Note: the PDK is modified. The flow below ran on ASAP7 with modified .lib files, in which the cells' delays, pin capacitances and power were randomly rescaled. The results are therefore not those of the original ASAP7. The other PDK files (.lef, .gds, wire RC) are unchanged.

File: config.mk
export PLATFORM = asap7
export DESIGN_NAME = entry_alloc8
export DESIGN_NICKNAME = d
export VERILOG_FILES = /design/src/rtl/core_pkg.sv /design/src/rtl/and8.sv /design/src/rtl/prio_enc8.sv /design/src/rtl/entry_alloc8.sv
export SDC_FILE = /design/constraint.sdc
export NUM_CORES = 1
export LEC_CHECK = 0
export ABC_AREA = 0
export BUFFER_PORTS_ARGS = -buffer_cell BUFx2_ASAP7_75t_R
export CORE_MARGIN = 0.75
export CORE_UTILIZATION = 55
export CORNER = WC
export CTS_CLUSTER_DIAMETER = 40
export DETAILED_ROUTE_END_ITERATION = 16
export GPL_TIMING_DRIVEN = 1
export PLACE_DENSITY = 0.81
export REMOVE_ABC_BUFFERS = 1
export SYNTH_ARGS = -nofsm -noshare
export SYNTH_HDL_FRONTEND = slang
export SYNTH_HIERARCHICAL = 1
export SYNTH_MINIMUM_KEEP_SIZE = 0
export SYNTH_SLANG_ARGS = --single-unit
export WC_NLDM_LIB_FILES = /design/modified/asap7sc7p5t_AO_RVT_SS_nldm_211120.lib /design/modified/asap7sc7p5t_INVBUF_RVT_SS_nldm_220122.lib /design/modified/asap7sc7p5t_OA_RVT_SS_nldm_211120.lib /design/modified/asap7sc7p5t_SIMPLE_RVT_SS_nldm_211120.lib /design/modified/asap7sc7p5t_SEQ_RVT_SS_nldm_220123.lib
File: constraint.sdc
# times in ps, capacitances in fF
create_clock -name clk -period 821 [get_ports clk]
set_clock_uncertainty 15 [all_clocks]
set_input_delay 123.15 -clock clk [delete_from_list [all_inputs] [get_ports clk]]
set_output_delay 123.15 -clock clk [all_outputs]
set_load 2 [all_outputs]
File: src/rtl/core_pkg.sv
// Shared sizes and types for the small-queue slot allocator.
package core_pkg;
  localparam int ALLOC_ENTRIES = 8;
  localparam int ALLOC_IDX_W   = 3;

  typedef logic [ALLOC_IDX_W-1:0]   alloc_idx_t;
  typedef logic [ALLOC_ENTRIES-1:0] alloc_vec_t;
endpackage

File: src/rtl/and8.sv
// 8-input AND reduction; forms the allocator's full flag from the valid vector.
module and8
  import core_pkg::*;
(
  input  alloc_vec_t a,
  output logic       y
);
  assign y = &a;
endmodule

File: src/rtl/prio_enc8.sv
// 8-bit priority encoder: returns the first set bit, scanning from bit 0 when
// LOW_FIRST != 0, otherwise from bit 7. idx is 0 when nothing is found.
module prio_enc8
  import core_pkg::*;
#(
  parameter int LOW_FIRST = 1
) (
  input  alloc_vec_t vec,
  output alloc_idx_t idx,
  output logic       found
);
  always_comb begin
    idx   = '0;
    found = 1'b0;
    for (int i = 0; i < ALLOC_ENTRIES; i++) begin
      if (LOW_FIRST != 0) begin
        if (!found && vec[i]) begin
          idx   = ALLOC_IDX_W'(i);
          found = 1'b1;
        end
      end else begin
        if (!found && vec[ALLOC_ENTRIES-1-i]) begin
          idx   = ALLOC_IDX_W'(ALLOC_ENTRIES-1-i);
          found = 1'b1;
        end
      end
    end
  end
endmodule

File: src/rtl/entry_alloc8.sv
// 8-slot valid-vector allocator: one grant per cycle, dealloc/flush frees.
// Optional ENTRY_ALLOC_STALL_CNT_EN adds a saturating full-stall counter.
module entry_alloc8
  import core_pkg::*;
#(
  parameter int LOW_FIRST = 1,
  parameter int CNT_W     = 4
) (
  input  logic             clk,
  input  logic             rst_aL,
  input  logic             alloc_req,
  output logic             alloc_gnt,
  output alloc_idx_t       alloc_idx,
  input  logic             dealloc_vld,
  input  alloc_idx_t       dealloc_idx,
  input  logic             flush,
  output alloc_vec_t       valid_vec,
  output logic             full,
  output logic             empty,
  output logic [CNT_W-1:0] occupancy,
  output logic             dealloc_err
`ifdef ENTRY_ALLOC_STALL_CNT_EN
  ,output logic [15:0]     stall_cnt
`endif
);
  alloc_vec_t free_vec;
  alloc_idx_t enc_idx;
  logic       enc_found;
  logic       dealloc_hit;
  alloc_vec_t set_mask;
  alloc_vec_t clr_mask;

  // Grants look only at registered state, so a slot freed this cycle waits a cycle.
  assign free_vec = ~valid_vec;

  prio_enc8 #(.LOW_FIRST(LOW_FIRST)) u_enc (
    .vec   (free_vec),
    .idx   (enc_idx),
    .found (enc_found)
  );

  // Gating with rst_aL keeps a grant from leaking out while reset is asserted.
  assign alloc_gnt   = alloc_req & enc_found & ~flush & rst_aL;
  assign alloc_idx   = alloc_gnt ? enc_idx : '0;
  assign dealloc_hit = dealloc_vld & valid_vec[dealloc_idx];
  assign set_mask    = alloc_gnt   ? (alloc_vec_t'(1) << alloc_idx)   : '0;
  assign clr_mask    = dealloc_vld ? (alloc_vec_t'(1) << dealloc_idx) : '0;

  and8 u_full (
    .a (valid_vec),
    .y (full)
  );

  assign empty = ~|valid_vec;

  always_ff @(posedge clk or negedge rst_aL) begin
    if (!rst_aL) begin
      valid_vec   <= '0;
      occupancy   <= '0;
      dealloc_err <= 1'b0;
    end else if (flush) begin
      valid_vec   <= '0;
      occupancy   <= '0;
    end else begin
      valid_vec   <= (valid_vec | set_mask) & ~clr_mask;
      occupancy   <= occupancy + CNT_W'(alloc_gnt) - CNT_W'(dealloc_hit);
      if (dealloc_vld && !valid_vec[dealloc_idx])
        dealloc_err <= 1'b1;
    end
  end

`ifdef ENTRY_ALLOC_STALL_CNT_EN
  always_ff @(posedge clk or negedge rst_aL) begin
    if (!rst_aL)
      stall_cnt <= '0;
    else if (alloc_req && full && (stall_cnt != 16'hFFFF))
      stall_cnt <= stall_cnt + 16'd1;
  end
`endif
endmodule

File: asap7_excerpts/config.mk
# From asap7/config.mk (excerpt)
# A value set with ?= is a default, which the design's own settings replace.
export DONT_USE_CELLS          = *x1p*_ASAP7* *xp*_ASAP7*
export DONT_USE_CELLS          += SDF* ICG*
export IO_PLACER_H             ?= M4
export IO_PLACER_V             ?= M5
export PLACE_DENSITY ?= 0.60
export MIN_ROUTING_LAYER       ?= M2
export MIN_CLK_ROUTING_LAYER   ?= M4
export MAX_ROUTING_LAYER       ?= M7
File: asap7_excerpts/tech.lef
# From asap7/lef/asap7_tech_1x_201209.lef (excerpt)
LAYER M2
  TYPE ROUTING ;
  DIRECTION HORIZONTAL ;
  WIDTH 0.018 ;
  PITCH 0.045 0.036 ;
END M2
LAYER M3
  TYPE ROUTING ;
  DIRECTION VERTICAL ;
  PITCH 0.036 ;
  WIDTH 0.018 ;
END M3
LAYER M4
  TYPE ROUTING ;
  DIRECTION HORIZONTAL ;
  PITCH 0.048 ;
  WIDTH 0.024 ;
END M4
LAYER M5
  TYPE ROUTING ;
  DIRECTION VERTICAL ;
  PITCH 0.048 ;
  WIDTH 0.024 ;
END M5
LAYER M6
  TYPE ROUTING ;
  DIRECTION HORIZONTAL ;
  PITCH 0.064 ;
  WIDTH 0.032 ;
END M6
LAYER M7
  TYPE ROUTING ;
  DIRECTION VERTICAL ;
  PITCH 0.064 ;
  WIDTH 0.032 ;
  TYPE ROUTING ;
  DIRECTION VERTICAL ;
END M7
# From asap7/lef/asap7sc7p5t_28_R_1x_220121a.lef (excerpt)
SITE asap7sc7p5t
  CLASS CORE ;
  SIZE 0.054 BY 0.270 ;
END asap7sc7p5t
File: asap7_excerpts/setRC.tcl
# From asap7/setRC.tcl (excerpt)
# Resistance in kohm and capacitance in fF, per um of wire. Final timing uses extracted values instead.
set_layer_rc -layer M2 -resistance 4.62311E-02 -capacitance 1.84542E-01
set_layer_rc -layer M3 -resistance 3.63251E-02 -capacitance 1.53955E-01
set_layer_rc -layer M4 -resistance 2.03083E-02 -capacitance 1.89434E-01
set_layer_rc -layer M5 -resistance 1.93005E-02 -capacitance 1.71593E-01
set_layer_rc -layer M6 -resistance 1.18619E-02 -capacitance 1.76146E-01
set_layer_rc -layer M7 -resistance 1.25311E-02 -capacitance 1.47030E-01
set_wire_rc -signal -resistance 3.23151E-02 -capacitance 1.73323E-01
set_wire_rc -clock -resistance 5.13971E-02 -capacitance 1.44549E-01
File: asap7_excerpts/modified/cells.lib
/* modified .lib: these are not the original PDK's values */
/* An excerpt, not the whole library; the values are the modified ones that the flow read. Cells:
   for some kinds of gate, the type with the most instances after synthesis of run 1. It also covers
   part of the worst setup path after synthesis of run 1. Some of that path's arcs have their delay
   table, with only the index points near the path's slews and loads. Of an arc's conditions, only
   those that set its delay on the path are kept. Further tables are examples, with their first few
   index points only. Units and nominal conditions, the same in each file, are given once.
   Everything else is left out. */
/* /design/modified/asap7sc7p5t_AO_RVT_SS_nldm_211120.lib (modified) */
library (asap7sc7p5t_AO_RVT_SS_nldm_211120) {
  delay_model : table_lookup;
  capacitive_load_unit (1,ff);
  leakage_power_unit : "1pW";
  time_unit : "1ps";
  voltage_unit : "1V";
  nom_voltage : 0.63;
  lu_table_template (delay_template_7x7_x1) {
    variable_1 : input_net_transition;
    variable_2 : total_output_net_capacitance;
  }
  power_lut_template (power_template_7x7_x1) {
    variable_1 : input_transition_time;
    variable_2 : total_output_net_capacitance;
  }
  cell (AO221x1_ASAP7_75t_R) {
    area : 0.1458;
    leakage_power () {
      value : 791.852;
    }
    pin (Y) {
      direction : output;
      function : "(A1 * A2) + (B1 * B2) + (C)";
      timing () {
        related_pin : "A1";
        timing_sense : positive_unate;
        timing_type : combinational;
        cell_rise (delay_template_7x7_x1) {
          index_1 ("5, 10, 20");
          index_2 ("0.72, 1.44, 2.88");
          values ( \
            "37.8967, 43.8404, 54.1928", \
            "39.3787, 45.3355, 55.6967", \
            "42.6179, 48.5667, 58.9163" \
          );
        }
      }
      internal_power () {
        related_pin : "C";
        when : "(!A1 * !A2 * !B1 * !B2)";
        rise_power (power_template_7x7_x1) {
          index_1 ("5, 10, 20");
          index_2 ("0.72, 1.44, 2.88");
          values ( \
            "0.0635116, 0.065703, 0.0676671", \
            "0.062503, 0.0647489, 0.0667868", \
            "0.060171, 0.0620573, 0.064043" \
          );
        }
      }
    }
    pin (A1) {
      direction : input;
      capacitance : 0.406554;
    }
    pin (A2) {
      direction : input;
      capacitance : 0.376341;
    }
    pin (B1) {
      direction : input;
      capacitance : 0.4498;
    }
    pin (B2) {
      direction : input;
      capacitance : 0.419487;
    }
    pin (C) {
      direction : input;
      capacitance : 0.416542;
    }
  }
}
/* /design/modified/asap7sc7p5t_INVBUF_RVT_SS_nldm_220122.lib (modified) */
library (asap7sc7p5t_INVBUF_RVT_SS_nldm_211120) {
  lu_table_template (delay_template_7x7_x1) {
    variable_1 : input_net_transition;
    variable_2 : total_output_net_capacitance;
  }
  power_lut_template (power_template_7x7_x1) {
    variable_1 : input_transition_time;
    variable_2 : total_output_net_capacitance;
  }
  cell (BUFx12f_ASAP7_75t_R) {
    area : 0.26244;
    pin (Y) {
      direction : output;
      function : "A";
      timing () {
        related_pin : "A";
        timing_sense : positive_unate;
        timing_type : combinational;
        cell_rise (delay_template_7x7_x1) {
          index_1 ("10, 20");
          index_2 ("5.76, 11.52, 23.04");
          values ( \
            "24.1902, 28.3652, 35.7179", \
            "28.0459, 32.1938, 39.5717" \
          );
        }
      }
    }
    pin (A) {
      direction : input;
      capacitance : 1.63184;
    }
  }
  cell (BUFx2_ASAP7_75t_R) {
    area : 0.0729;
    leakage_power () {
      value : 1527.58;
    }
    pin (Y) {
      direction : output;
      function : "A";
    }
    pin (A) {
      direction : input;
      capacitance : 0.379875;
    }
  }
  cell (INVx1_ASAP7_75t_R) {
    area : 0.04374;
    leakage_power () {
      value : 678.872;
    }
    pin (Y) {
      direction : output;
      function : "!A";
      internal_power () {
        related_pin : "A";
        rise_power (power_template_7x7_x1) {
          index_1 ("5, 10, 20");
          index_2 ("0.72, 1.44");
          values ( \
            "0.0824554, 0.0837283", \
            "0.0800983, 0.0819127", \
            "0.0773975, 0.0786519" \
          );
        }
      }
    }
    pin (A) {
      direction : input;
      capacitance : 0.596129;
    }
  }
  cell (INVx2_ASAP7_75t_R) {
    area : 0.05832;
    pin (Y) {
      direction : output;
      function : "!A";
      timing () {
        related_pin : "A";
        timing_sense : negative_unate;
        timing_type : combinational;
        cell_rise (delay_template_7x7_x1) {
          index_1 ("10, 20");
          index_2 ("1.44, 2.88");
          values ( \
            "19.2604, 27.6331", \
            "25.3968, 34.1241" \
          );
        }
      }
    }
    pin (A) {
      direction : input;
      capacitance : 1.14264;
    }
  }
}
/* /design/modified/asap7sc7p5t_OA_RVT_SS_nldm_211120.lib (modified) */
library (asap7sc7p5t_OA_RVT_SS_nldm_211120) {
  lu_table_template (delay_template_7x7_x1) {
    variable_1 : input_net_transition;
    variable_2 : total_output_net_capacitance;
  }
  cell (OA21x2_ASAP7_75t_R) {
    area : 0.10206;
    leakage_power () {
      value : 1522.36;
    }
    pin (Y) {
      direction : output;
      function : "(A1 * B) + (A2 * B)";
      timing () {
        related_pin : "A1";
        timing_sense : positive_unate;
        timing_type : combinational;
        cell_rise (delay_template_7x7_x1) {
          index_1 ("5, 10");
          index_2 ("1.44, 2.88, 5.76");
          values ( \
            "44.692, 53.2793, 68.2674", \
            "46.958, 55.5571, 70.5501" \
          );
        }
      }
    }
    pin (A1) {
      direction : input;
      capacitance : 0.436054;
    }
    pin (A2) {
      direction : input;
      capacitance : 0.461485;
    }
    pin (B) {
      direction : input;
      capacitance : 0.451867;
    }
  }
}
/* /design/modified/asap7sc7p5t_SIMPLE_RVT_SS_nldm_211120.lib (modified) */
library (asap7sc7p5t_SIMPLE_RVT_SS_nldm_211120) {
  lu_table_template (delay_template_7x7_x1) {
    variable_1 : input_net_transition;
    variable_2 : total_output_net_capacitance;
  }
  cell (AND2x2_ASAP7_75t_R) {
    area : 0.08748;
    leakage_power () {
      value : 1626.09;
    }
    pin (Y) {
      direction : output;
      function : "(A * B)";
      timing () {
        related_pin : "B";
        timing_sense : positive_unate;
        timing_type : combinational;
        cell_rise (delay_template_7x7_x1) {
          index_1 ("20, 40, 80");
          index_2 ("1.44, 2.88");
          values ( \
            "41.4066, 48.5464", \
            "49.3347, 56.4454", \
            "60.9444, 68.265" \
          );
        }
      }
    }
    pin (A) {
      direction : input;
      capacitance : 0.326672;
    }
    pin (B) {
      direction : input;
      capacitance : 0.357983;
    }
  }
  cell (FAx1_ASAP7_75t_R) {
    area : 0.20412;
    leakage_power () {
      value : 2126.81;
    }
    pin (CON) {
      direction : output;
      function : "(!A * !B) + (!A * !CI) + (!B * !CI)";
      timing () {
        related_pin : "CI";
        timing_sense : negative_unate;
        timing_type : combinational;
        when : "(!A * B)";
        cell_rise (delay_template_7x7_x1) {
          index_1 ("5, 10, 20, 40");
          index_2 ("0.72, 1.44");
          values ( \
            "32.4239, 43.3497", \
            "33.9996, 45.039", \
            "37.135, 48.1825", \
            "44.2644, 55.147" \
          );
        }
      }
    }
    pin (SN) {
      direction : output;
      function : "(A * B * !CI) + (A * !B * CI) + (!A * B * CI) + (!A * !B * !CI)";
    }
    pin (A) {
      direction : input;
      capacitance : 1.42921;
    }
    pin (B) {
      direction : input;
      capacitance : 1.5638;
    }
    pin (CI) {
      direction : input;
      capacitance : 1.18668;
    }
  }
  cell (NAND2x2_ASAP7_75t_R) {
    area : 0.1458;
    leakage_power () {
      value : 1081.09;
    }
    pin (Y) {
      direction : output;
      function : "(!A) + (!B)";
      timing () {
        related_pin : "A";
        timing_sense : negative_unate;
        timing_type : combinational;
        cell_rise (delay_template_7x7_x1) {
          index_1 ("5, 10");
          index_2 ("1.44, 2.88, 5.76");
          values ( \
            "20.2214, 26.6501, 39.3224", \
            "22.3767, 28.9044, 41.6258" \
          );
        }
      }
    }
    pin (A) {
      direction : input;
      capacitance : 1.28968;
    }
    pin (B) {
      direction : input;
      capacitance : 1.37588;
    }
  }
  cell (NOR2x1_ASAP7_75t_R) {
    area : 0.08748;
    leakage_power () {
      value : 1203.75;
    }
    pin (Y) {
      direction : output;
      function : "(!A * !B)";
      timing () {
        related_pin : "A";
        timing_sense : negative_unate;
        timing_type : combinational;
        cell_rise (delay_template_7x7_x1) {
          index_1 ("5, 10");
          index_2 ("0.72, 1.44");
          values ( \
            "16.7336, 22.3138", \
            "18.6922, 24.3137" \
          );
        }
      }
    }
    pin (A) {
      direction : input;
      capacitance : 0.714556;
    }
    pin (B) {
      direction : input;
      capacitance : 0.726297;
    }
  }
  cell (OR4x1_ASAP7_75t_R) {
    area : 0.10206;
    leakage_power () {
      value : 619.77;
    }
    pin (Y) {
      direction : output;
      function : "(A) + (B) + (C) + (D)";
    }
    pin (A) {
      direction : input;
      capacitance : 0.520749;
    }
    pin (B) {
      direction : input;
      capacitance : 0.479287;
    }
    pin (C) {
      direction : input;
      capacitance : 0.475502;
    }
    pin (D) {
      direction : input;
      capacitance : 0.493449;
    }
  }
  cell (OR5x1_ASAP7_75t_R) {
    area : 0.11664;
    pin (Y) {
      direction : output;
      function : "(A) + (B) + (C) + (D) + (E)";
      timing () {
        related_pin : "E";
        timing_sense : positive_unate;
        timing_type : combinational;
        cell_fall (delay_template_7x7_x1) {
          index_1 ("20, 40");
          index_2 ("0.72, 1.44");
          values ( \
            "82.559, 90.4901", \
            "86.0123, 93.9392" \
          );
        }
      }
    }
    pin (A) {
      direction : input;
      capacitance : 0.454075;
    }
    pin (B) {
      direction : input;
      capacitance : 0.408655;
    }
    pin (C) {
      direction : input;
      capacitance : 0.407202;
    }
    pin (D) {
      direction : input;
      capacitance : 0.408406;
    }
    pin (E) {
      direction : input;
      capacitance : 0.44337;
    }
  }
  cell (TIEHIx1_ASAP7_75t_R) {
    area : 0.04374;
    leakage_power () {
      value : 1.07209;
    }
    pin (H) {
      direction : output;
      function : "1";
    }
  }
  cell (XNOR2x2_ASAP7_75t_R) {
    area : 0.16038;
    leakage_power () {
      value : 2787.97;
    }
    pin (Y) {
      direction : output;
      function : "(A * B) + (!A * !B)";
      timing () {
        related_pin : "A";
        timing_sense : negative_unate;
        timing_type : combinational;
        when : "!B";
        cell_fall (delay_template_7x7_x1) {
          index_1 ("80, 160");
          index_2 ("1.44, 2.88");
          values ( \
            "108.531, 117.088", \
            "128.308, 136.786" \
          );
        }
      }
    }
    pin (A) {
      direction : input;
      capacitance : 0.911213;
    }
    pin (B) {
      direction : input;
      capacitance : 0.867379;
    }
  }
}
/* /design/modified/asap7sc7p5t_SEQ_RVT_SS_nldm_220123.lib (modified) */
library (asap7sc7p5t_SEQ_RVT_SS_nldm_220123) {
  lu_table_template (delay_template_7x7) {
    variable_1 : input_net_transition;
    variable_2 : total_output_net_capacitance;
  }
  power_lut_template (passive_power_template_7x1) {
    variable_1 : input_transition_time;
  }
  cell (DFFASRHQNx1_ASAP7_75t_R) {
    area : 0.37908;
    leakage_power () {
      value : 2242.46;
    }
    pin (QN) {
      direction : output;
      function : "IQN";
      timing () {
        related_pin : "CLK";
        timing_sense : non_unate;
        timing_type : rising_edge;
        cell_fall (delay_template_7x7) {
          index_1 ("5, 10, 20");
          index_2 ("2.88, 5.76, 11.52");
          values ( \
            "142.335, 170.488, 215.241", \
            "144.877, 173.012, 217.814", \
            "149.923, 178.07, 222.844" \
          );
        }
      }
    }
    pin (CLK) {
      direction : input;
      capacitance : 0.308127;
      internal_power () {
        when : "(!D * !RESETN * !SETN * !QN)";
        rise_power (passive_power_template_7x1) {
          index_1 ("5, 10");
          values ( \
            "0.157078, 0.155915" \
          );
        }
      }
    }
    pin (D) {
      direction : input;
      capacitance : 0.374746;
    }
    pin (RESETN) {
      direction : input;
      capacitance : 0.499858;
    }
    pin (SETN) {
      direction : input;
      capacitance : 0.728751;
    }
    ff (IQN,IQNN) {
      clear : "!SETN";
      clocked_on : "CLK";
      next_state : "!D";
      preset : "!RESETN";
    }
  }
}
The following results are with the modified .lib, not the original.
**The excerpt's cells in the synthesized netlist of run 1**

Instances and area:

| cell type | count | total area (µm²) |
|---|---|---|
| INVx1 | 28 | 1.225 |
| DFFASRHQNx1 | 13 | 4.928 |
| AND2x2 | 12 | 1.050 |
| OR4x1 | 11 | 1.123 |
| AO221x1 | 8 | 1.166 |
| INVx2 | 7 | 0.408 |
| NOR2x1 | 6 | 0.525 |
| BUFx2 | 6 | 0.437 |
| XNOR2x2 | 2 | 0.321 |
| OA21x2 | 2 | 0.204 |
| BUFx12f | 1 | 0.262 |
| FAx1 | 1 | 0.204 |
| NAND2x2 | 1 | 0.146 |
| OR5x1 | 1 | 0.117 |
| TIEHIx1 | 1 | 0.044 |
| types not in the excerpt (19) | 34 | 4.010 |
| all cells | 134 | 16.169 |

**Worst setup path after synthesis of run 1, arc by arc**

Ideal clock, no wire load.

- Kind: reg2reg
- Clock arrival at the launching flip-flop: 0.0 ps

Arc by arc:

| cell type | pins | edge in and out | slew at the input (ps) | fanout | output load (fF) | cell delay (ps) | output arrival (ps) |
|---|---|---|---|---|---|---|---|
| DFFASRHQNx1 | CLK to QN | rise to fall | 0.0 | 7 | 3.52 | 146.1 | 146.1 |
| OR4x1 | A to Y | fall to fall | 90.6 | 2 | 0.82 | 78.4 | 224.5 |
| OR5x1 | E to Y | fall to fall | 28.1 | 1 | 0.44 | 80.9 | 305.4 |
| BUFx3 | A to Y | fall to fall | 27.3 | 1 | 1.14 | 33.8 | 339.2 |
| INVx2 | A to Y | fall to rise | 12.7 | 1 | 0.47 | 15.2 | 354.4 |
| OR4x2 | C to Y | rise to rise | 13.3 | 1 | 1.63 | 30.3 | 384.7 |
| BUFx12f | A to Y | rise to rise | 19.8 | 7 | 7.69 | 29.4 | 414.1 |
| INVx8 | A to Y | rise to fall | 17.4 | 7 | 5.38 | 20.9 | 435.0 |
| AND2x2 | A to Y | fall to fall | 20.2 | 1 | 1.19 | 43.0 | 478.0 |
| FAx1 | CI to CON | fall to rise | 18.0 | 1 | 0.91 | 39.4 | 517.5 |
| XNOR2x2 | A to Y | rise to fall | 82.9 | 1 | 0.78 | 105.3 | 622.8 |
| XNOR2x2 | B to Y | fall to rise | 25.2 | 1 | 0.36 | 67.8 | 690.6 |
| AND2x2 | B to Y | rise to rise | 22.6 | 1 | 0.37 | 37.1 | 727.8 |

- Arrival: 727.8 ps
- Data required time: 758.8 ps
- Setup slack: 31.0 ps

The following results are with the modified .lib, not the original.
==> impl_metrics.py, run 1 <==
metrics = {
    "clocking": {
        "cts_buffers": 3,
        "cts.clk_slew.worst_paths_ps": 32,
        "cts_setup_buffers": 0,
        "holdBufCountCts": 0,
        "cts_tree": "built",
        "clock_latency_ps": 60,
        "clock_path_buffers": 2,
        "cts_sinks": 13,
        "cts_resized": 0,
        "htree_num_levels": 1,
        "root_buffer": "BUFx2",
    },
    "place": {
        "placed_area_um2": 19.8,
        "place_congestion": 0.529,
        "portBuffers": 26,
        "hpwl_um": 274,
        "pre_cts_slack_ps": 32.0,
    },
    "job": {
        "max_cap_violations": 0,
    },
    "setup_path": {
        "critPathArrivalTime_ps": 802,
        "path_class": "reg -> reg",
        "worstPathRequired_ps": 831,
        "crit_fanout": 7,
        "end_kind": "flip-flop",
        "start_kind": "flip-flop",
    },
    "yosys": {
        "synth_area_per_cell_um2": 0.121,
        "synthCells": 134,
        "seq_area_frac_synth_pct": 30.5,
        "synthFlopType": "DFFASRHQNx1",
        "ys_ff_latch": 13,
        "yosysTopAreaCellShare_pct": 30.5,
        "synth_top_area_cell": "DFFASRHQNx1",
        "synth_cell_type_count": 34,
        "synth_area_leaders": "DFFASRHQNx1 (30%), INVx1 (7.6%), AO221x1 (7.2%)",
        "synth_common_cells": "INVx1 (28), DFFASRHQNx1 (13), AND2x2 (12), OR4x1 (11), AO221x1 (8)",
        "synthesis.area_um2": 16.2,
        "yosysMostFrequentCell": "INVx1",
        "synth_warnings": 34,
        "async_flop_share_pct": 100,
    },
    "grt": {
        "grt_usage_pct": 9.13,
        "grt.overflow.total": 0,
        "grt_pass1_vias": 1285,
        "grt_max_degree": 15,
        "grt_pass1_wl_um": 571,
    },
    "route": {
        "wl_m3_um": 176,
        "top_layer": "M5",
        "wirelength_m2_um": 113,
        "drc_errors": 0,
        "dr.pass1.iters": 4,
        "drt-wirelength-per-cell_um": 1.62,
        "via_count": 1387,
        "ant_nets": 0,
        "wl_m4_um": 41,
        "wl_um": 343,
        "drtIter0Drc": 49,
        "via_per_inst": 6.54,
    },
    "die": {
        "initial_utilization_pct": 58.4,
        "num_rows": 19,
        "num_io_pins": 27,
        "die-area_um2": 47.9,
        "die_y_um": 6.92,
        "core_area_um2": 27.7,
        "die_x_um": 6.92,
    },
    "sta": {
        "fin_setup_tns_ps": 0,
        "worstMarginPinSlew_ps": 142,
        "worst_slack_ps": 29.0,
        "finalMaxSlewViolations": 0,
        "relSlewSlack_pct": 55.7,
        "period_needed_ps": 792,
        "max_freq_mhz": 1260,
        "hold_slack_ps": 29.2,
        "period_share_pct": 96.5,
        "grt_setup_unrepaired": "no",
        "setup_viol": 0,
        "finalHoldViolCount": 0,
    },
    "pwr": {
        "p_int_w": 0.0000152,
        "irDropWorstVdd_uv": 925,
        "sw_frac_of_total_pct": 40.6,
        "seq_power_share_pct": 34.8,
        "p_switching_w": 0.0000105,
        "power.total_w": 0.0000259,
        "pwr_density_cell_nw_per_um2": 1290,
        "comb_power_share_pct": 41.9,
        "p_clk_share_pct": 23.3,
        "p_leak_nw": 176,
    },
    "final_layout": {
        "fillCellCount": 153,
        "diodes": 0,
        "final_area_um2": 20.1,
        "nNetsFinal": 184,
        "drive_above_1_share_pct": 38.5,
        "area_growth_syn_to_layout_pct": 24.2,
    },
    "status": {
        "status": "finished, final reports clean",
    },
    "hold_path": {
        "hold_class": "in -> async",
    },
}
[cell type report]
type	count	area [um^2]	area share, %
clock buffer	4	0.292	1.45
inverter	36	1.78	8.86
multi-input combinational	76	8.63	43.0
sequential	13	4.93	24.5
tap	38	1.11	5.52
tie	13	0.569	2.83
timing repair buffer	32	2.77	13.8
[cell usage in the layout (no fill, tap or decap), drive strengths merged, types with 2 or more instances in the layout]
cell	synthesis	routed
NAND2	2	2
XNOR2	2	2
INV	36	36
AOI22	2	2
OA21	2	2
AND3	3	3
NOR2	6	6
AND2	12	12
AO22	2	2
DFFASRHQN	13	13
OR4	12	12
AO221	8	8
OR3	5	5
AND5	2	2
TIEHI	1	13
AO21	5	5
AND4	4	4
BUF	8	36
[registers in the layout, summed over array words and instances (netlist names)]
name / count
valid_vec: 8
dealloc_err: 1
occupancy: 4
[path summary, 6_finish.rpt]
| check | startpoint | endpoint | slack [ps] | cells past startpoint |
|---|---|---|---|---|
| max | valid_vec[7] | occupancy[2] | 29 | 10 |
| min | rst_aL | occupancy[0] | 29 | 1 |
| max reg2reg | valid_vec[7] | occupancy[2] | 29 | 10 |
| min reg2reg | dealloc_err | dealloc_err | 132 | 2 |
| max in group asynchronous | rst_aL | valid_vec[1] | 728 | 1 |
| min in group clk | flush | valid_vec[7] | 79 | 2 |
[logic make-up (layout without fill, tap and decap cells)]
group | count (synthesis) | after routing | synth area share, %
AOI/OAI and AO/OA | 25 | 25 | 20.6
xor gates and xnor gates | 2 | 2 | 1.98
adders and majority gates | 1 | 1 | 1.26
buffers and inverters | 44 | 72 | 15.9
DFF | 13 | 13 | 30.5
other | 1 | 13 | 0.271
and+or+nand+nor | 48 | 48 | 29.5
[power groups by stage]
| stage | combinational, W | sequential [W] | clock, W |
|---|---|---|---|
| 2_1_floorplan | 0.00000829 | 0.00000899 | 0 |
| 3_3_place_gp | 0.0000106 | 0.00000918 | 0 |
| 3_5_place_dp | 0.0000107 | 0.00000915 | 0 |
| 4_1_cts | 0.0000107 | 0.00000900 | 0.00000607 |
| 5_1_grt | 0.0000114 | 0.00000907 | 0.00000663 |
| 6_report | 0.0000108 | 0.00000900 | 0.00000603 |
[critical path, cell delays in order, from the launching register on]
cell and delay [ps]:
DFFASRHQNx1 136, OR4x1 79, OR5x1 90, INVx2 25, OR4x2 62, INVx8 38
AND2x2 54, FAx1 43, XNOR2x2 107, XNOR2x2 68, AND2x2 38
[metrics by stage]
stage	std cells	utilization, %
after floorplan	138	-
after global placement	208	71.4
after detailed placement	208	71.4
after CTS	212	72.5
after global routing	212	72.5
final	212	72.5
[layer usage]
layer | up-vias | global-route usage (%)
M1 | 519 | -
M2 | 720 | 19.9
M3 | 128 | 19.7
M4 | 20 | 1.55
M5 | 0 | 3.04
M6 | 0 | 0
M7 | - | 0
Power figures use the tool's default switching activity.
==> run 2: changes to the inputs <==
CORE_ASPECT_RATIO = 2   (was default)
CORE_UTILIZATION = 30   (was 55)
PLACE_DENSITY = default   (was 0.81)
clock period = 850 ps   (was 821 ps; I/O delays follow)
The following results are with the modified .lib, not the original.
==> run 2 against run 1 <==
  * Worst setup slack improved by 36 ps
  * First-iteration DRC count fell by 6.1%
  * Largest power group unchanged
  * Register-to-register slack improved by 36 ps
  * Total power fell by 1.8%
  * Clock-buffer cell count did not move
==> impl_metrics.py, run 2 (same netlist as run 1, synthesis figures left out) <==
metrics = {
    "status": {
        "status": "finished, final reports clean",
    },
    "final_layout": {
        "nNetsFinal": 185,
        "regMostFlops": "valid_vec",
        "fillCellCount": 304,
        "final_common_cell": "BUFx2",
        "diodes": 0,
        "drive_above_1_share_pct": 38.9,
        "area_growth_syn_to_layout_pct": 31.9,
        "largest_reg_flops": 8,
        "largestRegisters": "valid_vec x8, occupancy x4, dealloc_err x1",
        "layout.cells.most_common_list": "BUFx2 (30), INVx1 (28), DFFASRHQNx1 (13), TIEHIx1 (13), AND2x2 (12)",
        "fin_util_pct": 40.1,
    },
    "clocking": {
        "cts_setup_buffers": 0,
        "htree_num_levels": 1,
        "clock_path_buffers": 2,
        "clock_latency_ps": 64,
        "cts_sinks": 13,
        "cts_resized": 0,
        "cts_tree": "built",
        "root_buffer": "BUFx2",
        "cts_buffers": 3,
        "cts.clk_slew.worst_paths_ps": 36,
        "holdBufCountCts": 0,
    },
    "sta": {
        "worstMarginPinSlew_ps": 133,
        "finalMaxSlewViolations": 0,
        "period_needed_ps": 785,
        "setup_viol": 0,
        "fin_setup_tns_ps": 0,
        "max_freq_mhz": 1270,
        "grt_setup_unrepaired": "no",
        "period_share_pct": 92.4,
        "finalHoldViolCount": 0,
        "relSlewSlack_pct": 58.4,
        "hold_slack_ps": 29.6,
    },
    "place": {
        "hpwl_um": 314,
        "place_congestion": 0.499,
        "portBuffers": 26,
    },
    "grt": {
        "grt_max_degree": 15,
        "grt_usage_pct": 6.36,
        "grt.overflow.total": 0,
        "grt_pass1_vias": 1339,
        "grt_pass1_wl_um": 605,
    },
    "pwr": {
        "p_clk_share_pct": 24.0,
        "p_int_w": 0.0000147,
        "pwr_density_cell_nw_per_um2": 1190,
        "p_leak_nw": 179,
        "comb_power_share_pct": 42.0,
        "power.total_w": 0.0000254,
        "seq_power_share_pct": 34.0,
        "sw_frac_of_total_pct": 41.3,
        "p_switching_w": 0.0000105,
        "irDropWorstVdd_uv": 569,
    },
    "route": {
        "drt-wirelength-per-cell_um": 1.56,
        "wl_um": 392,
        "top_layer": "M5",
        "wl_m3_um": 228,
        "via_count": 1370,
        "via_per_inst": 5.46,
        "ant_nets": 0,
        "drtIter0Drc": 46,
        "wl_m4_um": 30,
        "drc_errors": 0,
        "dr.pass1.iters": 3,
        "wirelength_m2_um": 110,
    },
    "setup_path": {
        "r2r_setup_slack_ps": 65,
        "reg2regPathDepth": 10,
        "start_kind": "flip-flop",
        "critPathArrivalTime_ps": 801,
        "r2r-end": "occupancy[2]",
        "crit_fanout": 7,
        "r2r-start": "valid_vec[6]",
        "path_class": "reg -> reg",
        "worstPathRequired_ps": 865,
        "end_kind": "flip-flop",
    },
    "die": {
        "initial_utilization_pct": 30.4,
        "core_area_um2": 53.2,
        "num_rows": 38,
        "die-area_um2": 79.5,
        "die_x_um": 6.69,
        "num_io_pins": 27,
        "die_y_um": 11.9,
    },
    "job": {
        "max_cap_violations": 0,
    },
    "hold_path": {
        "hold_class": "in -> async",
    },
}
run 2: changes by cell type in the layout (fill, tap and decap cells not counted), sizes merged:
cell / delta
BUF: +1
run 2: metal layers:
layer  global-route usage (%)  up-vias
M1                          -      521
M7                          0        -
M2                       10.6      751
M4                      0.772       20
M6                          0        0
M3                       15.4       78
M5                       3.48        0
run 2: final cells by class:
class / count / area, um^2 / area share [%]
Clock buffer: 4 / 0.292 / 1.37
Inverter: 36 / 1.78 / 8.34
Multi-Input combinational cell: 76 / 8.63 / 40.5
Sequential cell: 13 / 4.93 / 23.1
Tap cell: 76 / 2.22 / 10.4
Tie cell: 13 / 0.569 / 2.67
Timing Repair Buffer: 33 / 2.92 / 13.7
run 2: worst max-delay path: stages (launching register included):
cell,delay [ps]
DFFASRHQNx1,134
OR4x1,79
OR5x1,91
INVx2,26
OR4x2,63
INVx8,37
AND2x2,52
FAx1,42
XNOR2x2,107
XNOR2x2,68
AND2x2,38
run 2: worst max path at each step:
stage / start / end / slack (ps) / cells after the start
6_report: valid_vec[6] / occupancy[2] / 65 / 10
5_1_grt: valid_vec[6] / occupancy[2] / 40 / 10
4_1_cts: valid_vec[6] / occupancy[2] / 64 / 10
3_5_place_dp: valid_vec[6] / occupancy[2] / 59 / 10
3_3_place_gp: dealloc_idx[0] / occupancy[2] / 66 / 11
2_1_floorplan: valid_vec[4] / occupancy[2] / 53 / 10
run 2: through the flow:
| step | setup slack [ps] | instance area (um^2) | instances |
|---|---|---|---|
| finish | 64.8 | 21.3 | 251 |
| global route | 39.8 | 21.3 | 251 |
| CTS | 63.7 | 21.3 | 251 |
| detailed placement | 59.2 | 21.0 | 247 |
| global placement | 65.7 | 21.0 | 247 |
| floorplan | 53.4 | 15.9 | 138 |
run 2: power by group through the flow:
stage                     combinational [W]  sequential (W)   clock [W]
final                             0.0000107      0.00000864  0.00000609
after global routing              0.0000114      0.00000867  0.00000664
after CTS                         0.0000107      0.00000862  0.00000620
after detailed placement          0.0000107      0.00000881           0
after global placement            0.0000107      0.00000885           0
after floorplan                  0.00000801      0.00000868           0
==> run 3: changes to the inputs <==
CORE_ASPECT_RATIO = default   (was 2)
The following results are with the modified .lib, not the original.
==> run 3 against run 2 <==
  * Register-to-register slack lost 2 ps
  * Critical path depth is the same
  * Combinational power is essentially flat
  * Fmax shrank 0.24%
  * Critical path type unchanged
  * Largest cell class unchanged
==> impl_metrics.py, run 3 (same netlist as run 1, synthesis figures left out) <==
metrics = {
    "status": {
        "status": "finished, final reports clean",
    },
    "route": {
        "via_count": 1374,
        "dr.pass1.iters": 3,
        "wl_um": 359,
        "via_per_inst": 6.03,
        "ant_nets": 0,
        "drc_errors": 0,
        "drtIter0Drc": 44,
        "drt-wirelength-per-cell_um": 1.57,
    },
    "place": {
        "post-place-cells": 224,
        "placed_area_um2": 20.5,
        "place_congestion": 0.485,
        "hpwl_um": 279,
        "portBuffers": 26,
    },
    "grt": {
        "grt_usage_pct": 5.74,
        "grt_max_degree": 15,
        "grt_pass1_vias": 1180,
        "grt.overflow.total": 0,
        "grt_pass1_wl_um": 571,
    },
    "die": {
        "die_y_um": 8.84,
        "initial_utilization_pct": 31.6,
        "core_area_um2": 51.2,
        "num_rows": 26,
        "die_x_um": 8.84,
        "die-area_um2": 78.2,
        "num_io_pins": 27,
    },
    "setup_path": {
        "end_kind": "flip-flop",
        "worstPathRequired_ps": 863,
        "critPathMaxStageDelay_ps": 144,
        "worstPathCellList": "OR4x1 -> OR5x1 -> INVx2 -> OR4x2 -> INVx8 -> AND2x2 -> FAx1 -> XNOR2x2 -> XNOR2x2 -> AND2x2",
        "path_class": "reg -> reg",
        "crit_fanout": 7,
        "start_kind": "flip-flop",
        "cp_slowest_cell": "DFFASRHQNx1",
        "critPathArrivalTime_ps": 801,
    },
    "sta": {
        "period_needed_ps": 787,
        "setup_viol": 0,
        "grt_setup_unrepaired": "no",
        "finalMaxSlewViolations": 0,
        "finalHoldViolCount": 0,
        "fin_setup_tns_ps": 0,
        "max_freq_mhz": 1270,
        "period_share_pct": 92.6,
        "worstMarginPinSlew_ps": 105,
        "relSlewSlack_pct": 67.3,
    },
    "final_layout": {
        "final_area_um2": 20.8,
        "layout.cells.most_common_list": "BUFx2 (30), INVx1 (28), DFFASRHQNx1 (13), TIEHIx1 (13), AND2x2 (12)",
        "area_growth_syn_to_layout_pct": 28.5,
        "largest_reg_flops": 8,
        "fillCellCount": 277,
        "drive_above_1_share_pct": 39.2,
        "largestRegisters": "valid_vec x8, occupancy x4, dealloc_err x1",
        "final_common_cell": "BUFx2",
        "regMostFlops": "valid_vec",
        "final_cells": 228,
        "nNetsFinal": 186,
        "diodes": 0,
    },
    "clocking": {
        "cts_sinks": 13,
        "cts_resized": 0,
        "cts.clk_slew.worst_paths_ps": 37,
        "htree_num_levels": 1,
        "clock_latency_ps": 61,
        "cts_buffers": 3,
        "clock_path_buffers": 2,
        "cts_setup_buffers": 0,
        "cts_tree": "built",
        "holdBufCountCts": 0,
        "root_buffer": "BUFx2",
    },
    "pwr": {
        "pwr_density_cell_nw_per_um2": 1230,
        "irDropWorstVdd_uv": 336,
        "p_leak_nw": 183,
    },
    "job": {
        "max_cap_violations": 0,
    },
    "hold_path": {
        "hold_class": "in -> async",
    },
}
==> run 3: power by group <==
group           total [W]  switching [W]  internal [W]  leakage, nW
logic           0.0000107     0.00000568    0.00000484          166
registers      0.00000864     0.00000102    0.00000760         14.4
clock network  0.00000631     0.00000401    0.00000230         3.06
==> run 3: worst max-delay path: cells and delay by family, from the launching register on <==
kind,cells,cell delay [ps]
adders and majority gates,1,41
buffers and inverters,2,62
and+or+nand+nor,5,317
xor gates and xnor gates,2,174
DFF,1,144
==> run 3: area by class of cell <==
type	count	area (um^2)	area share, %
multi-input cells	76	8.63	41.5
flip-flops and latches	13	4.93	23.7
repair buffers	34	3.06	14.7
inverters	36	1.78	8.56
well taps	52	1.52	7.30
tie cells	13	0.569	2.74
clock buffers	4	0.292	1.40
==> run 3: final timing paths <==
kind	startpoint	endpoint	slack [ps]	depth (start not counted)
max	valid_vec[6]	occupancy[2]	63	10
min	rst_aL	occupancy[2]	32	1
max reg2reg	valid_vec[6]	occupancy[2]	63	10
min reg2reg	dealloc_err	dealloc_err	133	2
max in group asynchronous	rst_aL	valid_vec[5]	754	1
min in group clk	flush	valid_vec[7]	85	2
==> run 3: through the flow <==
step | worst slack (ps) | hold WS [ps] | total power, W | util (%)
4_1_cts | 62.0 | 32.9 | 0.0000255 | 40.6
6_report | 62.9 | 31.8 | 0.0000256 | 40.6
3_3_place_gp | 66.6 | 115 | 0.0000195 | 40.0
2_1_floorplan | 53.4 | 73.8 | 0.0000167 | -
3_5_place_dp | 62.7 | 115 | 0.0000194 | 40.0
5_1_grt | 41.7 | 31.1 | 0.0000267 | 40.6
==> run 3: layer usage <==
layer | share of wire (%) | track usage, % | wire, um | vias up
M7 | 0 | 0 | 0 | -
M6 | 0 | 0 | 0 | 0
M5 | 3.6 | 2.13 | 13 | 0
M4 | 5.8 | 0.639 | 21 | 24
M3 | 50 | 11.1 | 180 | 68
M2 | 40 | 13.9 | 143 | 759
M1 | - | - | - | 523
